**src/rtl/ternary_op_scheduler.sv**
```systemverilog
// Round-robin scheduler feeding one trit-serial ternary unit (min/max/any/consensus).
// Optional TRIT_CHECK_EN flags invalid trit codes (11) via rsp_err.
module ternary_op_scheduler #(
   parameter  int N_REQ   = 2,
   parameter  int N_TRITS = 8,
   localparam int ID_W    = (N_REQ > 1) ? $clog2(N_REQ) : 1,
   localparam int W       = 2 * N_TRITS
) (
   input  logic                 clk,
   input  logic                 rst_n,
   input  logic [N_REQ-1:0]     req_valid,
   output logic [N_REQ-1:0]     req_ready,
   input  logic [2*N_REQ-1:0]   req_op,
   input  logic [W*N_REQ-1:0]   req_a,
   input  logic [W*N_REQ-1:0]   req_b,
   output logic                 rsp_valid,
   input  logic                 rsp_ready,
   output logic [ID_W-1:0]      rsp_id,
   output logic [W-1:0]         rsp_data,
   output logic                 rsp_err,
   output logic                 busy
);

   localparam int IDX_W = (N_TRITS > 1) ? $clog2(N_TRITS) : 1;

   typedef enum logic [1:0] {IDLE = 2'd0, RUN = 2'd1, DONE = 2'd2} state_e;

   state_e           state_q, state_d;
   logic [ID_W-1:0]  rr_q, rr_d, id_q, id_d;
   logic [1:0]       op_q, op_d;
   logic [W-1:0]     a_q, a_d, b_q, b_d, res_q, res_d;
   logic [IDX_W-1:0] idx_q, idx_d;

   logic             grant_vld;
   logic [ID_W-1:0]  grant_id;
   logic [ID_W:0]    cand;
   logic [1:0]       sel_op;
   logic [W-1:0]     sel_a, sel_b;
   logic [1:0]       ta, tb, tr;
   logic             bad;

   // Only bit1 means "high", so an unchecked 11 code evaluates as 2.
   function automatic logic [1:0] trit_eval(input logic [1:0] op, input logic [1:0] a,
                                            input logic [1:0] b);
      logic [1:0] va, vb, r;
      va = a[1] ? 2'd2 : {1'b0, a[0]};
      vb = b[1] ? 2'd2 : {1'b0, b[0]};
      case (op)
         2'd0:    r = (va < vb) ? va : vb;
         2'd1:    r = (va > vb) ? va : vb;
         2'd2:    r = (va == vb) ? va : (va == 2'd1) ? vb : (vb == 2'd1) ? va : 2'd1;
         default: r = (va == vb) ? va : 2'd1;
      endcase
      return r;
   endfunction

   // Descending scan so the requester closest to the pointer is the last (winning) hit.
   always_comb begin
      grant_vld = 1'b0;
      grant_id  = '0;
      cand      = '0;
      for (int k = N_REQ - 1; k >= 0; k--) begin
         cand = {1'b0, rr_q} + (ID_W+1)'(k);
         if (cand >= (ID_W+1)'(N_REQ)) cand = cand - (ID_W+1)'(N_REQ);
         for (int r = 0; r < N_REQ; r++) begin
            if (cand == (ID_W+1)'(r) && req_valid[r]) begin
               grant_vld = 1'b1;
               grant_id  = ID_W'(r);
            end
         end
      end
   end

   always_comb begin
      req_ready = '0;
      sel_op    = '0;
      sel_a     = '0;
      sel_b     = '0;
      for (int r = 0; r < N_REQ; r++) begin
         if (grant_id == ID_W'(r)) begin
            req_ready[r] = (state_q == IDLE) && grant_vld;
            sel_op       = req_op[2*r +: 2];
            sel_a        = req_a[r*W +: W];
            sel_b        = req_b[r*W +: W];
         end
      end
   end

   always_comb begin
      ta = '0;
      tb = '0;
      for (int i = 0; i < N_TRITS; i++) begin
         if (idx_q == IDX_W'(i)) begin
            ta = a_q[2*i +: 2];
            tb = b_q[2*i +: 2];
         end
      end
   end

`ifdef TRIT_CHECK_EN
   logic err_q, err_d;
   assign bad     = (&ta) | (&tb);
   assign tr      = bad ? 2'b00 : trit_eval(op_q, ta, tb);
   assign rsp_err = err_q;
`else
   assign bad     = 1'b0;
   assign tr      = trit_eval(op_q, ta, tb);
   assign rsp_err = 1'b0;
`endif

   always_comb begin
      state_d = state_q;
      rr_d    = rr_q;
      id_d    = id_q;
      op_d    = op_q;
      a_d     = a_q;
      b_d     = b_q;
      res_d   = res_q;
      idx_d   = idx_q;
`ifdef TRIT_CHECK_EN
      err_d   = err_q;
`endif
      case (state_q)
         IDLE: begin
            if (grant_vld) begin
               op_d    = sel_op;
               a_d     = sel_a;
               b_d     = sel_b;
               id_d    = grant_id;
               idx_d   = '0;
               state_d = RUN;
`ifdef TRIT_CHECK_EN
               err_d   = 1'b0;
`endif
            end
         end
         RUN: begin
            for (int i = 0; i < N_TRITS; i++) begin
               if (idx_q == IDX_W'(i)) res_d[2*i +: 2] = tr;
            end
`ifdef TRIT_CHECK_EN
            if (bad) err_d = 1'b1;
`endif
            idx_d = idx_q + IDX_W'(1);
            if (idx_q == IDX_W'(N_TRITS - 1)) begin
               idx_d   = '0;
               state_d = DONE;
            end
         end
         DONE: begin
            if (rsp_ready) begin
               state_d = IDLE;
               rr_d    = (id_q == ID_W'(N_REQ - 1)) ? '0 : id_q + ID_W'(1);
            end
         end
         default: state_d = IDLE;
      endcase
   end

   always_ff @(posedge clk or negedge rst_n) begin
      if (!rst_n) begin
         state_q <= IDLE;
         rr_q    <= '0;
         id_q    <= '0;
         op_q    <= '0;
         a_q     <= '0;
         b_q     <= '0;
         res_q   <= '0;
         idx_q   <= '0;
`ifdef TRIT_CHECK_EN
         err_q   <= 1'b0;
`endif
      end else begin
         state_q <= state_d;
         rr_q    <= rr_d;
         id_q    <= id_d;
         op_q    <= op_d;
         a_q     <= a_d;
         b_q     <= b_d;
         res_q   <= res_d;
         idx_q   <= idx_d;
`ifdef TRIT_CHECK_EN
         err_q   <= err_d;
`endif
      end
   end

   assign rsp_valid = (state_q == DONE);
   assign busy      = (state_q != IDLE);
   assign rsp_id    = id_q;
   assign rsp_data  = res_q;

endmodule

```
**config.mk**
```make
export PLATFORM = ihp-sg13g2
export DESIGN_NAME = ternary_op_scheduler
export DESIGN_NICKNAME = d
export VERILOG_FILES = /design/src/rtl/ternary_op_scheduler.sv
export SDC_FILE = /design/constraint.sdc
export NUM_CORES = 1
export LEC_CHECK = 0
export ABC_AREA = 1
export BUFFER_PORTS_ARGS = -buffer_cell sg13g2_buf_2
export CAP_MARGIN = 20
export CORE_MARGIN = 20
export CORE_UTILIZATION = 44
export CTS_CLUSTER_DIAMETER = 30
export DETAILED_ROUTE_END_ITERATION = 8
export GPL_TIMING_DRIVEN = 0
export PLACE_DENSITY = 0.68
export SLEW_MARGIN = 30
export SYNTH_ARGS = -nofsm -noshare
export SYNTH_HDL_FRONTEND = slang
export SYNTH_SLANG_ARGS = --single-unit
```
**constraint.sdc**
```tcl
create_clock -name clk -period 1.98 [get_ports clk]
set_clock_uncertainty 0.15 [all_clocks]
set_input_delay 0.297 -clock clk [delete_from_list [all_inputs] [get_ports clk]]
set_output_delay 0.297 -clock clk [all_outputs]
set_load 0.05 [all_outputs]
```
Word-level counts from Yosys, hierarchy flattened. Index checks and enable logic that the tools add are counted.

Bits in registers: 57. Bits in latches: 0. Memory bits (writable): 0. Memory bits (read-only): 0. Bits of input ports: 73. Output and inout port bits: 22. Word-level logic and storage cells: 114. Memories kept: 0.

$add $sub $neg: 5. Multiply operators: 0. Divide/modulo/power cells: 0. Order comparisons: 4. Eq/ne operators: 19. Shifts and indexed selects: 0. Muxes and demuxes: 47. Bitwise gates (word level): 0. Reduce and logical (&&, ||, !) cells: 24.

Operator list (count): 2-bit two-way mux (30); 16-bit two-way mux (2); 2-bit AND reduction (11); 2-bit by 1-bit == test with 1-bit output, second input constant (6); 3-bit == test, second input constant (4); 2-bit case mux with 3 select lines (2); 1-bit two-way mux (10); 2-bit zero test (4); 3-bit by 2-bit == test with 1-bit output, second input constant (2); 3-bit two-way mux (2); 3-bit case mux with 2 select lines (1); 1-bit logical AND (5); 2-bit == test, second input constant (2); 2-bit != test, second input constant (2); 2-bit nonzero test (2); 3-bit by 1-bit adder with 3-bit output, second input constant (1); 3-bit by 1-bit == test with 1-bit output, second input constant (1); 3-bit zero test (1); 3-bit AND reduction (1); 1-bit by 1-bit adder with 2-bit output, second input constant (1); 2-bit == test (1); 1-bit by 2-bit >= comparator with 1-bit output, second input constant (1); 2-bit >= comparator, second input constant (1); 2-bit greater-than comparator (1); 5 further kinds (5).

Depth between registers and ports, before layout. Gate-level depths: netlist (run 1).

Word-level depth: 15. Depth in mapped cells: 16. Mapped depth without buffers: 15.

Worst setup path after synthesis (run 1). OpenSTA, ideal clock, no wires.

Path kind: flip-flop to output port. Start point: register state_q[1]. End point: output req_ready[0]. Arrival time: 1091 ps. Data required time: 1533 ps. Path slack: 442 ps. Stages on the path, launching flop included: 7. Buffers on the path: 2. Cell sequence: dfrbpq_1 > nor2_1 > inv_1 > nor2_1 > and2_1 > buf_1 > buf_1.

Word-level cells in the longest chain between the ends: 3.

Ends and longest elaborated chain: start, declared (RTL line 28) `state_e state_q, state_d;`; start signal, assigned (RTL line 174) `state_q <= state_d;`; 2-bit zero test (RTL line 81) `req_ready[r] = (state_q == IDLE) && grant_vld;`; 1-bit logical AND (RTL line 81); 1-bit two-way mux (RTL line 80) `if (grant_id == ID_W'(r)) begin`; end, declared (RTL line 12) `output logic [N_REQ-1:0] req_ready,`.

No other way between the ends.

Final worst setup path (run 1). Ends and elaborated chain as after synthesis.

==> results of run 1 <==
[flip-flops by register name, summed over array words and instances (netlist names)]
signal,flops
a_q,16
b_q,16
idx_q,3
op_q,2
rr_q,1
rsp_data,16
rsp_id,1
state_q,2
[cells in the mapped netlist]
library cell and instances:
buf_16 2, nand2_2 24, nor2b_2 3, inv_2 3
nor3_1 10, nor2_1 42, inv_4 1, buf_8 1
and2_1 1, nand4_1 1, inv_1 22, nand3b_1 1
dfrbpq_1 57, buf_1 13, a21oi_1 13, buf_4 3
nor2b_1 17, nand2b_1 2, nor2_2 10, o21ai_1 16
nand3_1 53, nand2_1 154, a21o_1 1, tielo 1
[metal layers]
| layer | share of wire | track usage |
|---|---|---|
| Metal5 | 0 | 0 |
| Metal4 | 0.044 | 0 |
| Metal3 | 0.40 | 0.125 |
| Metal2 | 0.55 | 0.231 |
[worst max path at each step]
stage,start,end,slack (ps)
6_report,state_q[1],req_ready[0],160
4_1_cts,state_q[1],req_ready[0],0.3
3_5_place_dp,idx_q[2],rsp_data[4],30
5_1_grt,state_q[1],req_ready[0],8
2_1_floorplan,state_q[1],req_ready[0],440
3_3_place_gp,req_valid[0],req_ready[1],150
[cells in the final DEF (no fill, tap or decap), drive strengths merged, types with 2 or more instances in the layout]
cell / synthesis / final
dfrbpq: 57 / 57
nor3: 10 / 10
nor2b: 20 / 20
a21oi: 13 / 13
nand2: 178 / 178
inv: 26 / 33
dlygate4sd3: 0 / 51
nand3: 53 / 53
buf: 19 / 160
nand2b: 2 / 2
o21ai: 16 / 16
nor2: 52 / 52
[metrics by stage]
step                       util  area, sq um
after floorplan               -         6090
final                     0.636         8450
after detailed placement  0.536         7120
after global placement    0.522         6930
after global routing      0.636         8450
after CTS                 0.630         8370
[cells by family (layout without fill, tap and decap cells)]
kind of cell           Yosys count  count (layout)  share of synthesized area
other                            1               1                    0.00119
flip-flops                      57              57                      0.459
AND/OR/NAND/NOR                318             318                      0.428
AO/OA/AOI/OAI                   30              30                     0.0453
buffers and inverters           45             244                     0.0665
[power breakdown]
group | switching (W) | total, W | internal [W]
registers | 0.000238 | 0.00255 | 0.00231
logic | 0.00151 | 0.00271 | 0.00120
clock network | 0.000352 | 0.000970 | 0.000618
[cell type report]
type	instances	area share
plain buffers	18	0.0290
tie cells	1	0.000859
flip-flops and latches	57	0.331
repair buffers	176	0.228
clock inverters	7	0.00451
inverters	26	0.0180
clock buffers	17	0.0464
multi-input cells	348	0.342
[tightest hold or removal path, cell delays in order]
cell and delay, ps:
buf_2 50, nand2_1 50, nand3_1 40
[repair_timing]
item | CTS | global route
cloned | 0 | 0
setup buffers | 0 | 6
pin swaps | 0 | 2
hold endpoints to repair | 30 | 2
gates resized for setup | 5 | 5
hold buffers | 49 | 2
endpoints found under the setup margin | 3 | 20
==> flow_summary_export.csv, run 1 <==
group,metric,value,unit
worst_hold_path,hold_path_end,"a_q[12]",
critical_path,worstReg2RegStart,"idx_q[2]",
clock_network,clock_latency,330,ps
place,dpl.cell_count,570,
outcome,outcome,"finished with violations",
detailed_routing,drc,0,
final_layout,final_cells,650,
power,p_leak,359,nW
sta,worstMarginPinSlew,273,ps
logic_synthesis,avgSynthCellArea,13.5,sq um
critical_path,start_kind,"register",
place,hpwl,11.5,mm
detailed_routing,drt-pass1-iter-count,4,
sta,slew_headroom,0.891,
final_layout,drive_gt1_frac,0.254,
critical_path,path_cells,"nor2_1 -> inv_1 -> nor2_2 -> and2_2 -> buf_1 -> buf_4 -> buf_4",
critical_path,worstReg2RegEnd,"rsp_data[14]",
clock_network,max-clock-path-buffers,2,
logic_synthesis,synth.distinct_cells,24,
logic_synthesis,syn_inst,451,
detailed_routing,wl_metal4,661,um
detailed_routing,first_iter_violations,147,
power,total_power,0.00623,W
sta,setup_viol,0,
final_layout,area_growth,38.8,%
clock_network,root_buffer,"buf_4",
critical_path,critPathArrivalTime,1380,ps
grt,antenna_found_initial,0,
floorplanning,die_h,158,um
sta,fanout_violations,1,
critical_path,required,1530,ps
worst_hold_path,hold_path_depth,3,
grt,grt_max_degree,17,
detailed_routing,routedWlPerCell,23.1,um
critical_path,crit_cells,7,
worst_hold_path,hold_start,"req_a[28]",
logic_synthesis,seq_area_frac_synth,0.459,
floorplanning,core_area,13300,sq um
sta,fin_crit,1820,ps
detailed_routing,antenna_left,0,
place,pre_cts_ws,29.0,ps
floorplanning,start_util,0.458,
floorplanning,fp.dieW,158,um
clock_network,cts.sink_count,57,
logic_synthesis,yosys-top-cells-area,"dfrbpq_1 (46%), nand2_1 (18%), nand3_1 (7.9%)",
grt,grt_usage,0.0859,
critical_path,cpPeakStageDelay,200,ps
place,io_buffers,93,
logic_synthesis,syn_area,6090,sq um
grt,first_global_vias,3555,
final_layout,fillers,734,
critical_path,cp_top_family,"buffers and inverters",
final_layout,finalNetCount,718,
final_layout,multi_input_area,2890,sq um
grt,grt_pass1_wl,23.5,mm
logic_synthesis,yosys_warnings,1,
logic_synthesis,synth_top_area_cell,"dfrbpq_1",
sta,fin_ws,156,ps
logic_synthesis,synth_top_area_frac,0.459,
clock_network,tritoncts,"done",
place,routabilityCongestion,0.539,
detailed_routing,vias,3444,
power,power.density,737,nW/um^2
critical_path,worstSetupPathType,"register to primary output",
power,vdd_drop_max,8960,uV
final_layout,seqCellArea,2790,sq um
sta,finalHoldViolCount,0,
critical_path,end_kind,"primary output",
worst_hold_path,hp-class,"input pin to register",
clock_network,htreeDepth,4,
detailed_routing,wl_metal3,6.04,mm
detailed_routing,totalWireLength,15.0,mm
floorplanning,io-pin-count,95,
floorplanning,taps,0,
detailed_routing,metal2Wirelength,8.31,mm
floorplanning,rows,30,
floorplanning,dieArea,24800,sq um
clock_network,cts_made_buffers,17,
sta,final_max_slew_viol_count,0,
critical_path,slowest_stage,"dfrbpq_1",
critical_path,cp_num_buf_inv,4,
final_layout,antenna-diode-count,0,
sta,whs,16.5,ps
sta,period_share,0.921,
grt,overflow,0,
critical_path,crit_fanout,8,
clock_network,clk_pin_slew,30,ps
sta,fmax,548,MHz
logic_synthesis,syn-num-nets,524,
critical_path,cpMostUsedCell,"buf_4",
outcome,violations,"fanout limit",
sta,grt_setup_unrepaired,"false",
detailed_routing,vias_per_cell,5.30,
sta,fin_tns_setup,0,ps
critical_path,reg2reg_slack,170,ps
logic_synthesis,ys_ff_latch,57,
run,cap_viol_max_count,0,
critical_path,r2r_cells,15,
(Power assumes the default switching activity.)
==> run 2: changes to the inputs <==
--- a/config.mk
+++ b/config.mk
@@ -5,7 +5,6 @@
 export SDC_FILE = /design/constraint.sdc
 export NUM_CORES = 1
 export LEC_CHECK = 0
-export ABC_AREA = 1
 export BUFFER_PORTS_ARGS = -buffer_cell sg13g2_buf_2
 export CAP_MARGIN = 20
 export CORE_MARGIN = 20
@@ -13,7 +12,8 @@
 export CTS_CLUSTER_DIAMETER = 30
 export DETAILED_ROUTE_END_ITERATION = 8
 export GPL_TIMING_DRIVEN = 0
-export PLACE_DENSITY = 0.68
+export PLACE_DENSITY = 0.7
+export SKIP_LAST_GASP = 1
 export SLEW_MARGIN = 30
 export SYNTH_ARGS = -nofsm -noshare
 export SYNTH_HDL_FRONTEND = slang
==> flow_summary_export.csv, run 2 <==
group,metric,value,unit
outcome,outcome,"finished with violations",
outcome,violations,"fanout limit",
critical_path,required,1530,ps
clock_network,htreeDepth,4,
floorplanning,io-pin-count,95,
detailed_routing,vias_per_cell,5.95,
floorplanning,fp.dieW,150,um
final_layout,postLayoutCellArea,7450,sq um
sta,fin_tns_setup,0,ps
sta,setup_viol,0,
logic_synthesis,yosys_warnings,1,
logic_synthesis,syn-num-nets,391,
detailed_routing,first_iter_violations,156,
final_layout,area_growth,38.8,%
detailed_routing,metal2Wirelength,6.67,mm
final_layout,multi_input_area,2270,sq um
clock_network,cts_made_buffers,17,
sta,fanout_violations,1,
final_layout,final_cells,497,
sta,finalHoldViolCount,0,
final_layout,fillers,575,
floorplanning,rows,28,
detailed_routing,routedWlPerCell,27.0,um
worst_hold_path,hp-class,"input pin to register",
sta,slew_headroom,0.840,
floorplanning,die_h,150,um
logic_synthesis,ys_ff_latch,57,
detailed_routing,vias,2956,
critical_path,r2r_cells,11,
place,io_buffers,93,
sta,grt_setup_unrepaired,"false",
final_layout,finalNetCount,565,
run,cap_viol_max_count,0,
place,routabilityCongestion,0.557,
clock_network,tritoncts,"done",
grt,grt_max_degree,17,
sta,fmax,537,MHz
logic_synthesis,synth_common_cells,"nand2_1 (73), dfrbpq_1 (57), a22oi_1 (41)",
final_layout,drive_gt1_frac,0.262,
place,dpl_cell_area,6390,sq um
worst_hold_path,hold_path_depth,3,
detailed_routing,antenna_left,0,
grt,overflow,0,
logic_synthesis,seq_area_frac_synth,0.521,
critical_path,reg2reg_slack,130,ps
logic_synthesis,synth_top_area_cell,"dfrbpq_1",
detailed_routing,totalWireLength,13.4,mm
logic_synthesis,synth_most_common_cell,"nand2_1",
sta,whs,19.1,ps
detailed_routing,wl_metal3,6.07,mm
critical_path,end_kind,"primary output",
critical_path,critPathArrivalTime,1420,ps
grt,grt_pass1_wl,20.2,mm
floorplanning,dieArea,22600,sq um
final_layout,seqCellArea,2790,sq um
final_layout,antenna-diode-count,0,
sta,final_max_slew_viol_count,0,
worst_hold_path,hold_start,"rsp_ready",
logic_synthesis,syn_area,5360,sq um
logic_synthesis,syn_inst,318,
final_layout,layout_commonest_cell,"buf_2",
critical_path,crit_fanout,8,
final_layout,fin_util,0.640,
clock_network,clock_latency,330,ps
critical_path,worstReg2RegEnd,"rsp_data[9]",
grt,grt_usage,0.0815,
clock_network,clk_pin_slew,30,ps
worst_hold_path,hold_path_end,"rr_q",
grt,antenna_found_initial,0,
sta,period_share,0.941,
logic_synthesis,synth_top_area_frac,0.521,
floorplanning,core_area,11600,sq um
sta,fin_crit,1860,ps
logic_synthesis,synth.distinct_cells,28,
logic_synthesis,yosys-top-cells-area,"dfrbpq_1 (52%), nand2_1 (9.9%), a22oi_1 (8.3%)",
floorplanning,taps,0,
place,dpl.cell_count,436,
clock_network,cts.sink_count,57,
sta,worstMarginPinSlew,402,ps
power,vdd_drop_max,14400,uV
critical_path,worstSetupPathType,"register to primary output",
logic_synthesis,synth_flop_cell,"dfrbpq_1",
power,p_leak,320,nW
clock_network,max-clock-path-buffers,2,
logic_synthesis,avgSynthCellArea,16.9,sq um
final_layout,final_cell_mix,"buf_2 (103), nand2_1 (73), dfrbpq_1 (57)",
critical_path,start_kind,"register",
power,power.density,751,nW/um^2
floorplanning,start_util,0.461,
grt,first_global_vias,3072,
detailed_routing,drt-pass1-iter-count,4,
detailed_routing,wl_metal4,640,um
critical_path,worstReg2RegStart,"idx_q[1]",
detailed_routing,drc,0,
place,hpwl,10.3,mm
clock_network,root_buffer,"buf_4",
-- run 2: where the power goes --
group	total, W	internal (W)	switching, W
Combinational	0.00213	0.000958	0.00117
Sequential	0.00250	0.00231	0.000198
Clock	0.000961	0.000617	0.000343
Total	0.00560	0.00388	0.00171
-- run 2: area by class of cell --
class                   instances  area share
clock inverters                 7     0.00512
repair buffers                156       0.222
plain buffers                  21      0.0268
flip-flops and latches         57       0.375
inverters                      17      0.0124
multi-input cells             221       0.305
clock buffers                  17      0.0526
tie cells                       1    0.000975
-- run 2: repair_timing --
action	in CTS	in global routing
cloned	0	0
endpoints found under the hold margin	31	2
setup buffers	3	2
pin swaps	2	0
hold buffers	31	2
endpoints found under the setup margin	17	17
gates resized for setup	5	7
-- run 2: per-stage QoR --
step | total power, W | worst slack, ps
6_report | 0.00560 | 117
5_1_grt | 0.00589 | 5.06
4_1_cts | 0.00558 | -18.2
3_5_place_dp | 0.00451 | -57.8
3_3_place_gp | 0.00441 | 74.2
2_1_floorplan | 0.00393 | 383
-- run 2: worst max-delay path: stages, from the launching register on --
cell	delay [ps]
dfrbpq_1	230
or2_1	150
or2_1	110
buf_1	90
buf_2	130
nor2b_2	130
buf_8	120
buf_4	130
-- run 2: cells by family after synthesis --
kind of cell | Yosys count | share of synthesized area
AND/OR/NAND/NOR | 129 | 0.195
other | 1 | 0.00135
multiplexers | 26 | 0.0954
AO/OA/AOI/OAI | 66 | 0.131
buffers and inverters | 39 | 0.0558
flip-flops | 57 | 0.521
-- run 2: how the worst max path moves through the flow --
stage,startpoint,endpoint,slack [ps],cells past startpoint
2_1_floorplan,state_q[0],req_ready[0],380,5
3_3_place_gp,req_valid[0],req_ready[0],70,6
3_5_place_dp,req_valid[0],req_ready[0],-60,7
4_1_cts,state_q[1],req_ready[0],-20,8
5_1_grt,idx_q[2],rsp_data[10],5,12
6_report,state_q[0],req_ready[0],120,7
-- run 2: metal layers --
layer / up-vias / part of all wire / global-route usage
Metal4: 5 / 0.048 / 0.00124
Metal5: - / 0.0013 / 0
Metal3: 96 / 0.45 / 0.134
Metal2: 1354 / 0.50 / 0.198
Metal1: 1501 / - / -
==> run 3: changes to the inputs <==
--- a/config.mk
+++ b/config.mk
@@ -5,14 +5,15 @@
 export SDC_FILE = /design/constraint.sdc
 export NUM_CORES = 1
 export LEC_CHECK = 0
+export ABC_AREA = 1
 export BUFFER_PORTS_ARGS = -buffer_cell sg13g2_buf_2
 export CAP_MARGIN = 20
 export CORE_MARGIN = 20
 export CORE_UTILIZATION = 44
-export CTS_CLUSTER_DIAMETER = 30
+export CTS_CLUSTER_DIAMETER = 40
 export DETAILED_ROUTE_END_ITERATION = 8
 export GPL_TIMING_DRIVEN = 0
-export PLACE_DENSITY = 0.7
+export PLACE_DENSITY = 0.68
 export SKIP_LAST_GASP = 1
 export SLEW_MARGIN = 30
 export SYNTH_ARGS = -nofsm -noshare
==> flow_summary_export.csv, run 3 (synthesized netlist as in run 1, its figures left out) <==
group,metric,value,unit
detailed_routing,vias,3445,
clock_network,root_buffer,"buf_4",
detailed_routing,routedWlPerCell,23.1,um
sta,fin_crit,1890,ps
clock_network,max-clock-path-buffers,2,
critical_path,required,1530,ps
place,hpwl,11.5,mm
final_layout,multi_input_area,2890,sq um
final_layout,final_cells,650,
outcome,outcome,"finished with violations",
grt,overflow,0,
sta,period_share,0.957,
floorplanning,taps,0,
detailed_routing,antenna_left,0,
critical_path,critPathArrivalTime,1450,ps
final_layout,fillers,734,
floorplanning,die_h,158,um
detailed_routing,totalWireLength,15.0,mm
critical_path,crit_fanout,8,
floorplanning,rows,30,
detailed_routing,first_iter_violations,139,
critical_path,startpoint,"state_q[1]",
place,io_buffers,93,
clock_network,htreeDepth,4,
grt,antenna_found_initial,0,
clock_network,clk_pin_slew,30,ps
final_layout,area_growth,38.7,%
critical_path,path_cells,"nor2_1 -> inv_1 -> nor2_2 -> and2_1 -> buf_1 -> buf_2 -> buf_4",
power,power.density,738,nW/um^2
critical_path,crit_end,"req_ready[0]",
critical_path,cpPeakStageDelay,220,ps
clock_network,tritoncts,"done",
critical_path,worstSetupPathType,"register to primary output",
grt,grt_usage,0.0858,
critical_path,r2r_cells,15,
worst_hold_path,hp-class,"input pin to register",
clock_network,clock_latency,330,ps
sta,fmax,528,MHz
floorplanning,dieArea,24800,sq um
place,routabilityCongestion,0.539,
detailed_routing,vias_per_cell,5.30,
power,vdd_drop_max,8960,uV
final_layout,final_cell_mix,"nand2_1 (154), buf_2 (97), dfrbpq_1 (57)",
floorplanning,start_util,0.458,
final_layout,antenna-diode-count,0,
sta,fanout_violations,1,
final_layout,drive_gt1_frac,0.252,
critical_path,slowest_stage,"and2_1",
clock_network,cts.sink_count,57,
floorplanning,core_area,13300,sq um
grt,grt_pass1_wl,23.5,mm
final_layout,fin_util,0.636,
sta,worstMarginPinSlew,265,ps
outcome,violations,"fanout limit",
power,p_leak,359,nW
critical_path,reg2reg_slack,160,ps
grt,grt_max_degree,17,
sta,setup_viol,0,
floorplanning,io-pin-count,95,
place,dpl.cell_count,570,
final_layout,seqCellArea,2790,sq um
critical_path,start_kind,"register",
clock_network,cts_made_buffers,17,
sta,slew_headroom,0.894,
sta,whs,14.7,ps
run,cap_viol_max_count,0,
sta,finalHoldViolCount,0,
critical_path,worstReg2RegEnd,"rsp_data[14]",
critical_path,worstReg2RegStart,"idx_q[2]",
detailed_routing,drt-pass1-iter-count,4,
sta,grt_setup_unrepaired,"true",
sta,final_max_slew_viol_count,0,
grt,first_global_vias,3557,
floorplanning,fp.dieW,158,um
final_layout,layout_commonest_cell,"nand2_1",
detailed_routing,drc,0,
final_layout,finalNetCount,718,
critical_path,end_kind,"primary output",
run 3: metal layers:
layer   GRT usage  routed length (um)  vias up
Metal5          0                   0        -
Metal4          0                 699        0
Metal3      0.125                6030       84
Metal2      0.231                8260     1498
Metal1          -                   -     1863
run 3: repair_timing:
action                                  in CTS  in global routing
pin swaps                                    0                  2
endpoints found under the hold margin       30                  2
gates resized for setup                      3                  5
setup buffers                                0                  6
endpoints found under the setup margin       3                 20
hold buffers                                49                  2
run 3: cell type report:
class	count	share of cell area
multi-input combinational	348	0.342
sequential	57	0.331
timing repair buffer	176	0.228
clock buffer	17	0.0464
buffer	18	0.0290
inverter	26	0.0181
clock inverter	7	0.00451
tie	1	0.000860
run 3: how the worst min path moves through the flow:
stage	start	to	slack, ps	cells after the start
finish	req_a[28]	a_q[12]	10	3
global route	req_a[27]	a_q[11]	4	3
CTS	req_a[18]	a_q[2]	0.1	3
detailed placement	rr_q	rr_q	140	2
global placement	a_q[15]	a_q[15]	130	2
floorplan	a_q[15]	a_q[15]	120	2
run 3: metrics by stage:
step	cell area, sq um	setup WS, ps	power (W)	setup TNS (ps)
finish	8440	85.8	0.00623	0
CTS	8360	-76.0	0.00623	-76.0
global placement	6930	152	0.00482	0
global route	8440	-67.5	0.00662	-67.5
floorplan	6090	442	0.00423	0
detailed placement	7120	29.0	0.00494	0
run 3: critical path: cells and delay by family (launching register included):
kind,cells,cell delay (ps)
DFF,1,200
buffers and inverters,4,500
and+or+nand+nor,3,420
run 3: power by group:
| part | total (W) | switching, W | internal (W) |
|---|---|---|---|
| combinational | 0.00271 | 0.00152 | 0.00119 |
| sequential | 0.00255 | 0.000238 | 0.00231 |
| clock | 0.000971 | 0.000353 | 0.000618 |
